**config.mk**
```make
export PLATFORM = asap7
export DESIGN_NAME = one_wire_tx_sequencer
export DESIGN_NICKNAME = d
export VERILOG_FILES = /design/src/rtl/one_wire_tx_sequencer.sv
export SDC_FILE = /design/constraint.sdc
export NUM_CORES = 1
export LEC_CHECK = 0
export BUFFER_PORTS_ARGS = -buffer_cell BUFx3_ASAP7_75t_R
export CAP_MARGIN = 10
export CORE_UTILIZATION = 40
export CORNER = WC
export DETAILED_ROUTE_END_ITERATION = 16
export PLACE_DENSITY = 0.64
export REMOVE_ABC_BUFFERS = 1
export SLEW_MARGIN = 25
export SYNTH_ARGS = -nofsm -noshare
export SYNTH_HDL_FRONTEND = slang
export SYNTH_SLANG_ARGS = --single-unit
```
**constraint.sdc**
```tcl
# times in ps, capacitances in fF
create_clock -name clk -period 630 [get_ports clk]
set_clock_uncertainty 20 [all_clocks]
set_input_delay 157.5 -clock clk [delete_from_list [all_inputs] [get_ports clk]]
set_output_delay 157.5 -clock clk [all_outputs]
set_load 2 [all_outputs]
```
**src/rtl/one_wire_tx_sequencer.sv**
```systemverilog
// 1-Wire transmit burst sequencer: optional reset/presence cycle, then streams
// bytes from the scratchpad BRAM read port into the byte engine over valid/ready.
module one_wire_tx_sequencer #(
  parameter int ADDR_WIDTH = 5,
  parameter int DATA_WIDTH = 8,
  parameter int LEN_WIDTH  = 6,
  parameter int DV_TIMEOUT = 15
) (
  input  logic                  clk,
  input  logic                  reset,
  input  logic                  start,
  input  logic                  abort,
  input  logic [ADDR_WIDTH-1:0] base_addr,
  input  logic [LEN_WIDTH-1:0]  length,
  input  logic                  send_reset,
  output logic                  busy,
  output logic                  done,
  output logic                  error,
  output logic [2:0]            err_code,
  output logic [LEN_WIDTH-1:0]  bytes_sent,
  output logic                  mem_rd_en,
  output logic [ADDR_WIDTH-1:0] mem_rd_addr,
  input  logic [DATA_WIDTH-1:0] mem_rd_data,
  input  logic                  mem_rd_dv,
  output logic                  ow_rst_req,
  input  logic                  ow_rst_ack,
  input  logic                  ow_presence,
  output logic                  tx_valid,
  output logic [DATA_WIDTH-1:0] tx_data,
  input  logic                  tx_ready
);

  localparam int DEPTH  = 1 << ADDR_WIDTH;
  localparam int WAIT_W = $clog2(DV_TIMEOUT + 1);

  typedef enum logic [2:0] {
    S_IDLE, S_CHECK, S_OW_RST, S_RD_REQ, S_TX, S_FINISH
  } state_e;

  typedef enum logic [2:0] {
    ERR_NONE    = 3'd0,
    ERR_NO_PRES = 3'd1,
    ERR_MEM_TO  = 3'd2,
    ERR_BAD_LEN = 3'd3,
    ERR_ABORT   = 3'd4
  } err_e;

  state_e                r_state;
  state_e                w_state_nxt;
  logic                  r_busy;
  logic                  r_error;
  err_e                  r_err_code;
  logic [LEN_WIDTH-1:0]  r_bytes_sent;
  logic [LEN_WIDTH-1:0]  r_len;
  logic                  r_send_rst;
  logic [ADDR_WIDTH-1:0] r_addr;
  logic [DATA_WIDTH-1:0] r_tx_data;
  logic [WAIT_W-1:0]     r_wait;

  logic                  w_fail;
  err_e                  w_fail_code;
  logic                  w_accept;
  logic                  w_dv_take;
  logic                  w_hs;
  logic [LEN_WIDTH-1:0]  w_sent_inc;

  // NOTE: every signal gets a default before the case so no path infers a latch.
  always_comb begin
    w_state_nxt = r_state;
    w_fail      = 1'b0;
    w_fail_code = ERR_NONE;
    w_accept    = (r_state == S_IDLE) && start;
    w_dv_take   = (r_state == S_RD_REQ) && mem_rd_dv;
    w_hs        = (r_state == S_TX) && tx_ready;
    w_sent_inc  = r_bytes_sent + 1'b1;

    case (r_state)
      S_IDLE:
        if (start) w_state_nxt = S_CHECK;
      S_CHECK:
        if (int'(r_len) > DEPTH) begin
          w_fail      = 1'b1;
          w_fail_code = ERR_BAD_LEN;
        end else if (r_send_rst) begin
          w_state_nxt = S_OW_RST;
        end else begin
          w_state_nxt = (r_len != '0) ? S_RD_REQ : S_FINISH;
        end
      S_OW_RST:
        if (ow_rst_ack) begin
          if (!ow_presence) begin
            w_fail      = 1'b1;
            w_fail_code = ERR_NO_PRES;
          end else begin
            w_state_nxt = (r_len != '0) ? S_RD_REQ : S_FINISH;
          end
        end
      S_RD_REQ:
        if (mem_rd_dv) begin
          w_state_nxt = S_TX;
        end else if (r_wait == WAIT_W'(DV_TIMEOUT - 1)) begin
          w_fail      = 1'b1;
          w_fail_code = ERR_MEM_TO;
        end
      S_TX:
        if (tx_ready) w_state_nxt = (w_sent_inc == r_len) ? S_FINISH : S_RD_REQ;
      S_FINISH:
        w_state_nxt = S_IDLE;
      default:
        w_state_nxt = S_IDLE;
    endcase

    // Abort wins over any other outcome, but a coincident handshake still counts.
    if (abort && r_state != S_IDLE) begin
      w_fail      = 1'b1;
      w_fail_code = ERR_ABORT;
    end
    if (w_fail) w_state_nxt = S_IDLE;
  end

  // NOTE: sequential state uses non-blocking assignments only, so every flop
  // samples pre-edge values regardless of statement order.
  always_ff @(posedge clk) begin
    if (reset) begin
      r_state      <= S_IDLE;
      r_busy       <= 1'b0;
      r_error      <= 1'b0;
      r_err_code   <= ERR_NONE;
      r_bytes_sent <= '0;
      r_len        <= '0;
      r_send_rst   <= 1'b0;
      r_addr       <= '0;
      r_tx_data    <= '0;
      r_wait       <= '0;
    end else begin
      r_state <= w_state_nxt;
      r_busy  <= (w_state_nxt != S_IDLE);
      r_error <= w_fail;
      // Cleared outside RD_REQ, so it always starts from zero on entry.
      r_wait  <= (r_state == S_RD_REQ) ? r_wait + 1'b1 : '0;
      if (w_accept) begin
        r_addr       <= base_addr;
        r_len        <= length;
        r_send_rst   <= send_reset;
        r_bytes_sent <= '0;
        r_err_code   <= ERR_NONE;
      end
      if (w_fail)    r_err_code <= w_fail_code;
      if (w_dv_take) r_tx_data  <= mem_rd_data;
      if (w_hs) begin
        r_bytes_sent <= w_sent_inc;
        r_addr       <= r_addr + 1'b1;
      end
    end
  end

  assign busy        = r_busy;
  assign done        = (r_state == S_FINISH);
  assign error       = r_error;
  assign err_code    = r_err_code;
  assign bytes_sent  = r_bytes_sent;
  assign mem_rd_en   = (r_state == S_RD_REQ);
  assign mem_rd_addr = r_addr;
  assign ow_rst_req  = (r_state == S_OW_RST);
  assign tx_valid    = (r_state == S_TX);
  assign tx_data     = r_tx_data;

endmodule
```
==> metrics.md, run 1 <==
| Metric | Value |
|---|---|
| IO Port Bufs | 55 |
| Die Wd | 10.7 um |
| Wire length on M4 | 59 um |
| Storage element area | 11.1 um2 |
| Most numerous cell in the Yosys netlist | DFFHQNx1 |
| Critical path class | flip-flop to output pin |
| Yosys top cell area share | 0.367 |
| Diode count | 0 |
| Fin area | 35.8 um2 |
| First-pass GRT wire length | 913 um |
| Ys Warns | 1 |
| Worst EP arrival | 337 ps |
| CTS Hold Bufs | 0 |
| Worst-path clk slew | 53 ps |
| Filler cell count | 414 |
| Clock Sinks | 38 |
| Worst slack, placed | 130 ps |
| Max_cap viols | 0 |
| Async SR Flop Fraction | 0 |
| Htree depth | 2 |
| Pins over their slew limit | 0 |
| P_leak | 500 nW |
| Vias in the first global route | 2,111 |
| Pin count of the biggest net entering global routing | 21 |
| Final Non-Filler Cells | 352 |
| WHS | 77.6 ps |
| DRC | 0 |
| Average wire per standard cell | 1.61 um |
| Grt ovf | 0 |
| Chip height | 10.7 um |
| Crit path required time | 453 ps |
| Synth area leader | DFFHQNx1 |
| Clock buffer count from CTS | 5 |
| Post-synth top cells | DFFHQNx1 (38), INVx1 (37), BUFx2 (21), NAND2x1 (21), OA211x2 (20) |
| Critical path startpoint category | flip-flop |
| Period utilization | 0.817 |
| Synth Cell Area | 30.2 um2 |
| Overall power | 199 uW |
| M2 Wirelength | 237 um |
| M3 routed WL | 246 um |
| Post-CTS Setup Bufs | 0 |
| Die ar. | 114 um2 |
| Vias per inst | 6.12 |
| Final hold violation count | 0 |
| Nets | 317 |
| Post-synthesis sequential area ratio | 0.367 |
| Period minus WS final | 515 ps |
| Placer Congestion | 0.545 |
| Syn_area_per_cell | 0.121 um2 |
| Post-DP Area | 35.1 um2 |
| Fmax | 1940 MHz |
| Top post-synthesis cells by area | DFFHQNx1 (37%), OA211x2 (7.7%), NAND2x1 (6.1%) |
| Worst setup margin | 115 ps |
| Root buffer cell | BUFx2 |
| Post-CTS sizing | 0 |
| Primary FF master, synth | DFFHQNx1 |
| Clock Tree Buf Depth | 2 |
| Worst-skew pair later-pin latency | 79 ps |
| Unique cell type count in the Yosys netlist | 30 |
| Slew @ Worst Pin | 211 ps |
| Post-DP HPWL | 433 um |
| Rows | 31 |
| Area of the multi-input gates | 15.4 um2 |
| Post-route ant nets | 0 |
| # placed instances | 344 |
| Post-synthesis register bit count | 38 |
| Worst setup EP type | output pin |
| Run status | finished, final reports clean |
| CTS tree | built |
| Starting DRT DRC Count | 69 |
| Total number of vias | 2,153 |
| RSZ-0062 raised after global routing | no |
| Crit path max fanout | 7 |
| Io pins | 56 |
| Post-synthesis cell count | 250 |
| Post-route setup TNS | 0 ps |
| Slew HR | 0.341 |
| DRT Wirelength | 565 um |
| Initial Util | 0.418 |
| Final Core Density | 0.495 |
| Final setup viols | 0 |
| Syn-to-layout area delta | 18.5% |
| DR pass1 iterations | 3 |
| Layout cell share with drive strength beyond 1 | 0.438 |
| Worst VDD drop | 1370 uV |
| GRT Total Usage | 0.0621 |
| HP Class | flip-flop to flip-flop |
| Cell area power density | 5560 nW/um2 |
| Total core area | 72.3 um2 |
-- final cells by class --
type / count / share of cell area
clock buffer: 8 / 0.0212
inverter: 40 / 0.0501
multi-input combinational: 147 / 0.430
sequential: 38 / 0.309
tap: 62 / 0.0505
timing repair buffer: 57 / 0.138
-- worst paths after layout --
kind	startpoint	endpoint	slack [ps]	depth (start not counted)
worst min register to register	err_code[1]	err_code[1]	78	2
worst max register to register	r_state[2]	busy	159	6
worst min-delay path	err_code[1]	err_code[1]	78	2
worst max-delay path	r_state[1]	tx_valid	115	4
-- where the power goes --
| part | internal [mW] | leakage [nW] | switching [mW] |
|---|---|---|---|
| Sequential | 0.0727 | 99.6 | 0.00941 |
| Combinational | 0.0436 | 389 | 0.0399 |
| Clock | 0.0150 | 11.8 | 0.0180 |
| Total | 0.131 | 500 | 0.0673 |
-- cells by family (layout without fill, tap and decap cells) --
group                     Yosys count  count (layout)  share of synthesized area
buffers and inverters              65             105                      0.123
and+or+nand+nor                    84              84                      0.258
AOI/OAI and AO/OA                  51              51                      0.188
xor gates and xnor gates           12              12                     0.0642
DFF                                38              38                      0.367
-- routing by layer --
| layer | track usage | part of all wire |
|---|---|---|
| M7 | 0 | 0 |
| M4 | 0.0310 | 0.10 |
| M5 | 0.0188 | 0.035 |
| M2 | 0.139 | 0.42 |
| M3 | 0.116 | 0.44 |
| M6 | 0 | 0 |
-- state kept, by name, indices dropped and copies added, names as in the netlist --
register,cells
tx_data,8
error,1
busy,1
r_wait,4
mem_rd_addr,5
r_state,3
r_len,6
err_code,3
r_send_rst,1
bytes_sent,6
-- cell usage in the layout (no fill, tap or decap), types with 2 or more instances in the layout --
master    netlist  layout
AO21x1          8       8
OAI21x1         3       3
OR4x1           7       7
INVx2           3       3
OR3x1          14      14
BUFx2          21       8
NAND3x1         2       2
INVx1          37      37
OR2x2           8       8
XNOR2x2         4       4
AND3x1          8       8
AND4x1          2       2
DFFHQNx1       38      38
OA21x2          9       9
OR5x1           3       3
BUFx3           3      55
XOR2x2          7       7
AOI21x1         7       7
OA211x2        20      20
AND2x2          9       9
NAND2x1        21      21
NOR2x1          8       8
-- worst max-delay path, stage by stage (launching register included) --
cell and delay (ps):
DFFHQNx1 119, INVx2 30, OR3x1 56, INVx1 23, BUFx3 32
No activity file was read; power rests on OpenSTA's default activity.
==> run 2, diff against run 1 <==
--- a/config.mk
+++ b/config.mk
@@ -10,7 +10,7 @@
 export CORE_UTILIZATION = 40
 export CORNER = WC
 export DETAILED_ROUTE_END_ITERATION = 16
-export PLACE_DENSITY = 0.64
+export PLACE_DENSITY = 0.66
 export REMOVE_ABC_BUFFERS = 1
 export SLEW_MARGIN = 25
 export SYNTH_ARGS = -nofsm -noshare
==> constraint.sdc (replaced) <==
# times in ps, capacitances in fF
create_clock -name clk -period 460 [get_ports clk]
set_clock_uncertainty 20 [all_clocks]
set_input_delay 115 -clock clk [delete_from_list [all_inputs] [get_ports clk]]
set_output_delay 115 -clock clk [all_outputs]
set_load 2 [all_outputs]
==> metrics.md, run 2 (synthesized netlist as in run 1, its figures left out) <==
| Metric | Value |
|---|---|
| Run status | finished with violations |
| Failing checks | negative setup slack |
| FF-to-FF End | busy |
| Worst-skew pair later-pin latency | 80 ps |
| Most frequent cells in the layout | BUFx3 (57), DFFHQNx1 (38), INVx1 (37) |
| DR pass1 iterations | 2 |
| Worst EP arrival | 330 ps |
| Max reg flops | 8 |
| Syn-to-layout area delta | 22.5% |
| Reg2reg path depth | 6 |
| Clock Tree Buf Depth | 2 |
| Average wire per standard cell | 1.58 um |
| Chip height | 10.7 um |
| Critical path origin | r_state[2] |
| Final Core Density | 0.512 |
| Starting DRT DRC Count | 65 |
| IO Port Bufs | 55 |
| Grt ovf | 0 |
| Period utilization | 1.01 |
| GRT Total Usage | 0.0643 |
| Worst VDD drop | 1870 uV |
| Diode count | 0 |
| Filler cell count | 403 |
| Layout cell share with drive strength beyond 1 | 0.471 |
| Worst setup EP type | output pin |
| Most common cell after layout, fill and taps aside | BUFx3 |
| Slew HR | 0.650 |
| DRT Wirelength | 583 um |
| # placed instances | 353 |
| Placer Congestion | 0.522 |
| CTS Hold Bufs | 0 |
| Crit path max fanout | 4 |
| Die ar. | 114 um2 |
| Post-DP HPWL | 448 um |
| Worst setup path end | tx_valid |
| Initial Util | 0.418 |
| Area of the multi-input gates | 15.4 um2 |
| Slew @ Worst Pin | 112 ps |
| Nets | 335 |
| Crit path required time | 325 ps |
| Total core area | 72.3 um2 |
| Clock Sinks | 38 |
| Io pins | 56 |
| Final setup viols | 2 |
| Final Non-Filler Cells | 370 |
| Fmax | 2150 MHz |
| HP Class | primary input to flip-flop |
| RSZ-0062 raised after global routing | yes |
| Reg2Reg Setup Slack | 2 ps |
| Pins over their slew limit | 0 |
| Worst setup margin | -5.32 ps |
| Rows | 31 |
| Vias in the first global route | 2,094 |
| DRC | 0 |
| Worst-path clk slew | 56 ps |
| Root buffer cell | BUFx2 |
| Critical path startpoint category | flip-flop |
| Die Wd | 10.7 um |
| Final hold violation count | 0 |
| Cell area power density | 7380 nW/um2 |
| P_leak | 525 nW |
| Pin count of the biggest net entering global routing | 17 |
| Reg-to-Reg Start | bytes_sent[1] |
| Total number of vias | 2,285 |
| Storage element area | 11.1 um2 |
| Post-route ant nets | 0 |
| Max_cap viols | 0 |
| Clock buffer count from CTS | 5 |
| CTS tree | built |
| Period minus WS final | 465 ps |
| Htree depth | 2 |
| Vias per inst | 6.18 |
| Critical path class | flip-flop to output pin |
| First-pass GRT wire length | 936 um |
-- run 2: cell types whose count changed in the layout (fill, tap and decap cells not counted), sizes merged --
cell	previous run	this run
BUF	65	81
INV	40	42
-- run 2: worst min-delay path by stage --
stage | slack, ps | startpoint | end | cells past startpoint
CTS | 39 | abort | err_code[1] | 3
floorplan | 72 | err_code[0] | err_code[0] | 2
detailed placement | 77 | err_code[0] | err_code[0] | 2
global route | 37 | abort | err_code[1] | 3
finish | 42 | abort | err_code[1] | 3
global placement | 78 | err_code[2] | err_code[2] | 2
-- run 2: per-layer routing --
layer	up-vias	global-route usage	wire length, um
M1	930	-	-
M2	1190	0.154	252
M3	142	0.111	242
M4	23	0.0296	65
M5	0	0.0225	23
M6	0	0	0
M7	-	0	0
-- run 2: worst max-delay path: stages, from the launching register on --
cell,delay [ps]
DFFHQNx1,110
BUFx3,42
OR3x1,46
INVx1,22
BUFx3,32
-- run 2: layout make-up --
type,instances,share of cell area
multi-input combinational,147,0.416
sequential,38,0.299
timing repair buffer,75,0.170
tap,62,0.0488
inverter,40,0.0484
clock buffer,6,0.0130
clock inverter,2,0.00394
-- run 2: report_power, final --
part / switching, mW / internal [mW]
Clock: 0.0261 / 0.0133
Combinational: 0.0587 / 0.0640
Sequential: 0.0111 / 0.0996
-- run 2: metrics by stage --
step	TNS, ps	hold WS, ps	setup slack, ps	area [um2]	power [mW]
global placement	0	78.1	6.62	35.7	0.233
CTS	-7.92	39.3	-7.56	36.9	0.274
floorplan	-4.27	72.3	-4.27	28.3	0.205
detailed placement	0	77.2	4.50	35.7	0.234
finish	-7.69	41.9	-5.32	37.0	0.273
global route	-53.9	36.9	-17.3	37.0	0.284
-- run 2: timing repair --
item	in CTS	in global routing
pin swaps	2	10
gates cloned	0	0
resized for setup	2	0
setup buffers	7	3
setup endpoints to repair	4	7
==> run 3, diff against run 2 <==
--- a/config.mk
+++ b/config.mk
@@ -7,6 +7,7 @@
 export LEC_CHECK = 0
 export BUFFER_PORTS_ARGS = -buffer_cell BUFx3_ASAP7_75t_R
 export CAP_MARGIN = 10
+export CORE_ASPECT_RATIO = 0.7
 export CORE_UTILIZATION = 40
 export CORNER = WC
 export DETAILED_ROUTE_END_ITERATION = 16
==> metrics.md, run 3 (synthesized netlist as in run 1, its figures left out) <==
| Metric | Value |
|---|---|
| HP Class | primary input to flip-flop |
| Max reg flops | 8 |
| Most common cell after layout, fill and taps aside | BUFx3 |
| Rows | 26 |
| Worst setup margin | -6.39 ps |
| Filler cell count | 394 |
| Placer Congestion | 0.536 |
| CTS Hold Bufs | 0 |
| Worst EP arrival | 331 ps |
| Layout cell share with drive strength beyond 1 | 0.479 |
| Worst-skew pair later-pin latency | 82 ps |
| Max_cap viols | 0 |
| Cell area power density | 7600 nW/um2 |
| First-pass GRT wire length | 994 um |
| Period minus WS final | 466 ps |
| Vias per inst | 6.36 |
| Worst VDD drop | 3430 uV |
| Worst setup EP type | output pin |
| Die ar. | 115 um2 |
| Vias in the first global route | 2,107 |
| Root buffer cell | BUFx2 |
| Final hold violation count | 0 |
| Htree depth | 2 |
| Failing checks | negative setup slack |
| Worst-path clk slew | 62 ps |
| IO Port Bufs | 55 |
| Post-route ant nets | 0 |
| DR pass1 iterations | 3 |
| Fmax | 2140 MHz |
| P_leak | 538 nW |
| Io pins | 56 |
| Critical path startpoint category | flip-flop |
| Critical path class | flip-flop to output pin |
| Diode count | 0 |
| WHS | 40.2 ps |
| Die Wd | 12.4 um |
| Most frequent cells in the layout | BUFx3 (62), DFFHQNx1 (38), INVx1 (37) |
| Starting DRT DRC Count | 73 |
| GRT Total Usage | 0.0665 |
| Reg2Reg Setup Slack | 6 ps |
| Syn-to-layout area delta | 23.3% |
| Initial Util | 0.417 |
| Final Core Density | 0.514 |
| Crit path max fanout | 3 |
| Total core area | 72.4 um2 |
| DRC | 0 |
| Nets | 340 |
| Slew HR | 0.622 |
| Post-DP HPWL | 465 um |
| Clock buffer count from CTS | 5 |
| DRT Wirelength | 610 um |
| Worst slack, placed | 4.32 ps |
| Final setup viols | 1 |
| CTS tree | built |
| Total number of vias | 2,320 |
| Pin count of the biggest net entering global routing | 17 |
| Crit path required time | 325 ps |
| Slew @ Worst Pin | 121 ps |
| RSZ-0062 raised after global routing | yes |
| Clock Tree Buf Depth | 2 |
| Run status | finished with violations |
| Pins over their slew limit | 0 |
| Clock Sinks | 38 |
| Post-route setup TNS | -6.39 ps |
| Chip height | 9.27 um |
| Period utilization | 1.01 |
| Grt ovf | 0 |
| Average wire per standard cell | 1.67 um |
-- run 3: cell types whose count changed in the layout (fill, tap and decap cells not counted), sizes merged --
cell | previous run | this run
INV | 42 | 43
BUF | 81 | 85
-- run 3: worst paths after layout --
path,from,cells past startpoint,end
worst max register to register,r_state[0],8,mem_rd_addr[4]
worst min register to register,err_code[0],2,err_code[0]
worst max-delay path,r_state[1],5,tx_valid
worst min-delay path,abort,3,err_code[1]
-- run 3: timing repair --
item | in CTS | in global routing
resized for setup | 2 | 5
endpoints found under the setup margin | 4 | 10
pin swaps | 5 | 7
setup buffers | 8 | 4
-- run 3: stage by stage --
stage               instance area, um2  power, mW  std cells
finish                            37.3      0.283        365
global route                      37.3      0.295        365
CTS                               36.8      0.278        361
detailed placement                35.6      0.235        346
global placement                  35.6      0.235        346
floorplan                         28.3      0.205        225
-- run 3: power breakdown --
part           internal [mW]  switching [mW]  total, mW  leakage, nW
clock                 0.0115          0.0277     0.0392         8.60
sequential            0.0996         0.00935      0.109         99.6
combinational         0.0715          0.0630      0.135          430
-- run 3: layout make-up --
type	count	area [um2]	share of cell area
repair buffers	80	6.81	0.183
clock inverters	3	0.248	0.00665
well taps	52	1.52	0.0407
clock buffers	5	0.365	0.00978
inverters	40	1.82	0.0489
multi-input cells	147	15.4	0.414
flip-flops and latches	38	11.1	0.297
-- run 3: layer usage --
layer | track usage | vias up | part of all wire | routed length [um]
M7 | 0 | - | 0 | 0
M6 | 0 | 0 | 0.0066 | 4
M5 | 0.0170 | 2 | 0.034 | 21
M4 | 0.0300 | 33 | 0.10 | 63
M3 | 0.105 | 142 | 0.39 | 240
M2 | 0.177 | 1203 | 0.46 | 279
M1 | - | 940 | - | -
-- run 3: critical path: stages (launching register included) --
cell and delay (ps):
DFFHQNx1 96, BUFx3 38, INVx3 12, OR3x1 50
INVx1 22, BUFx3 31
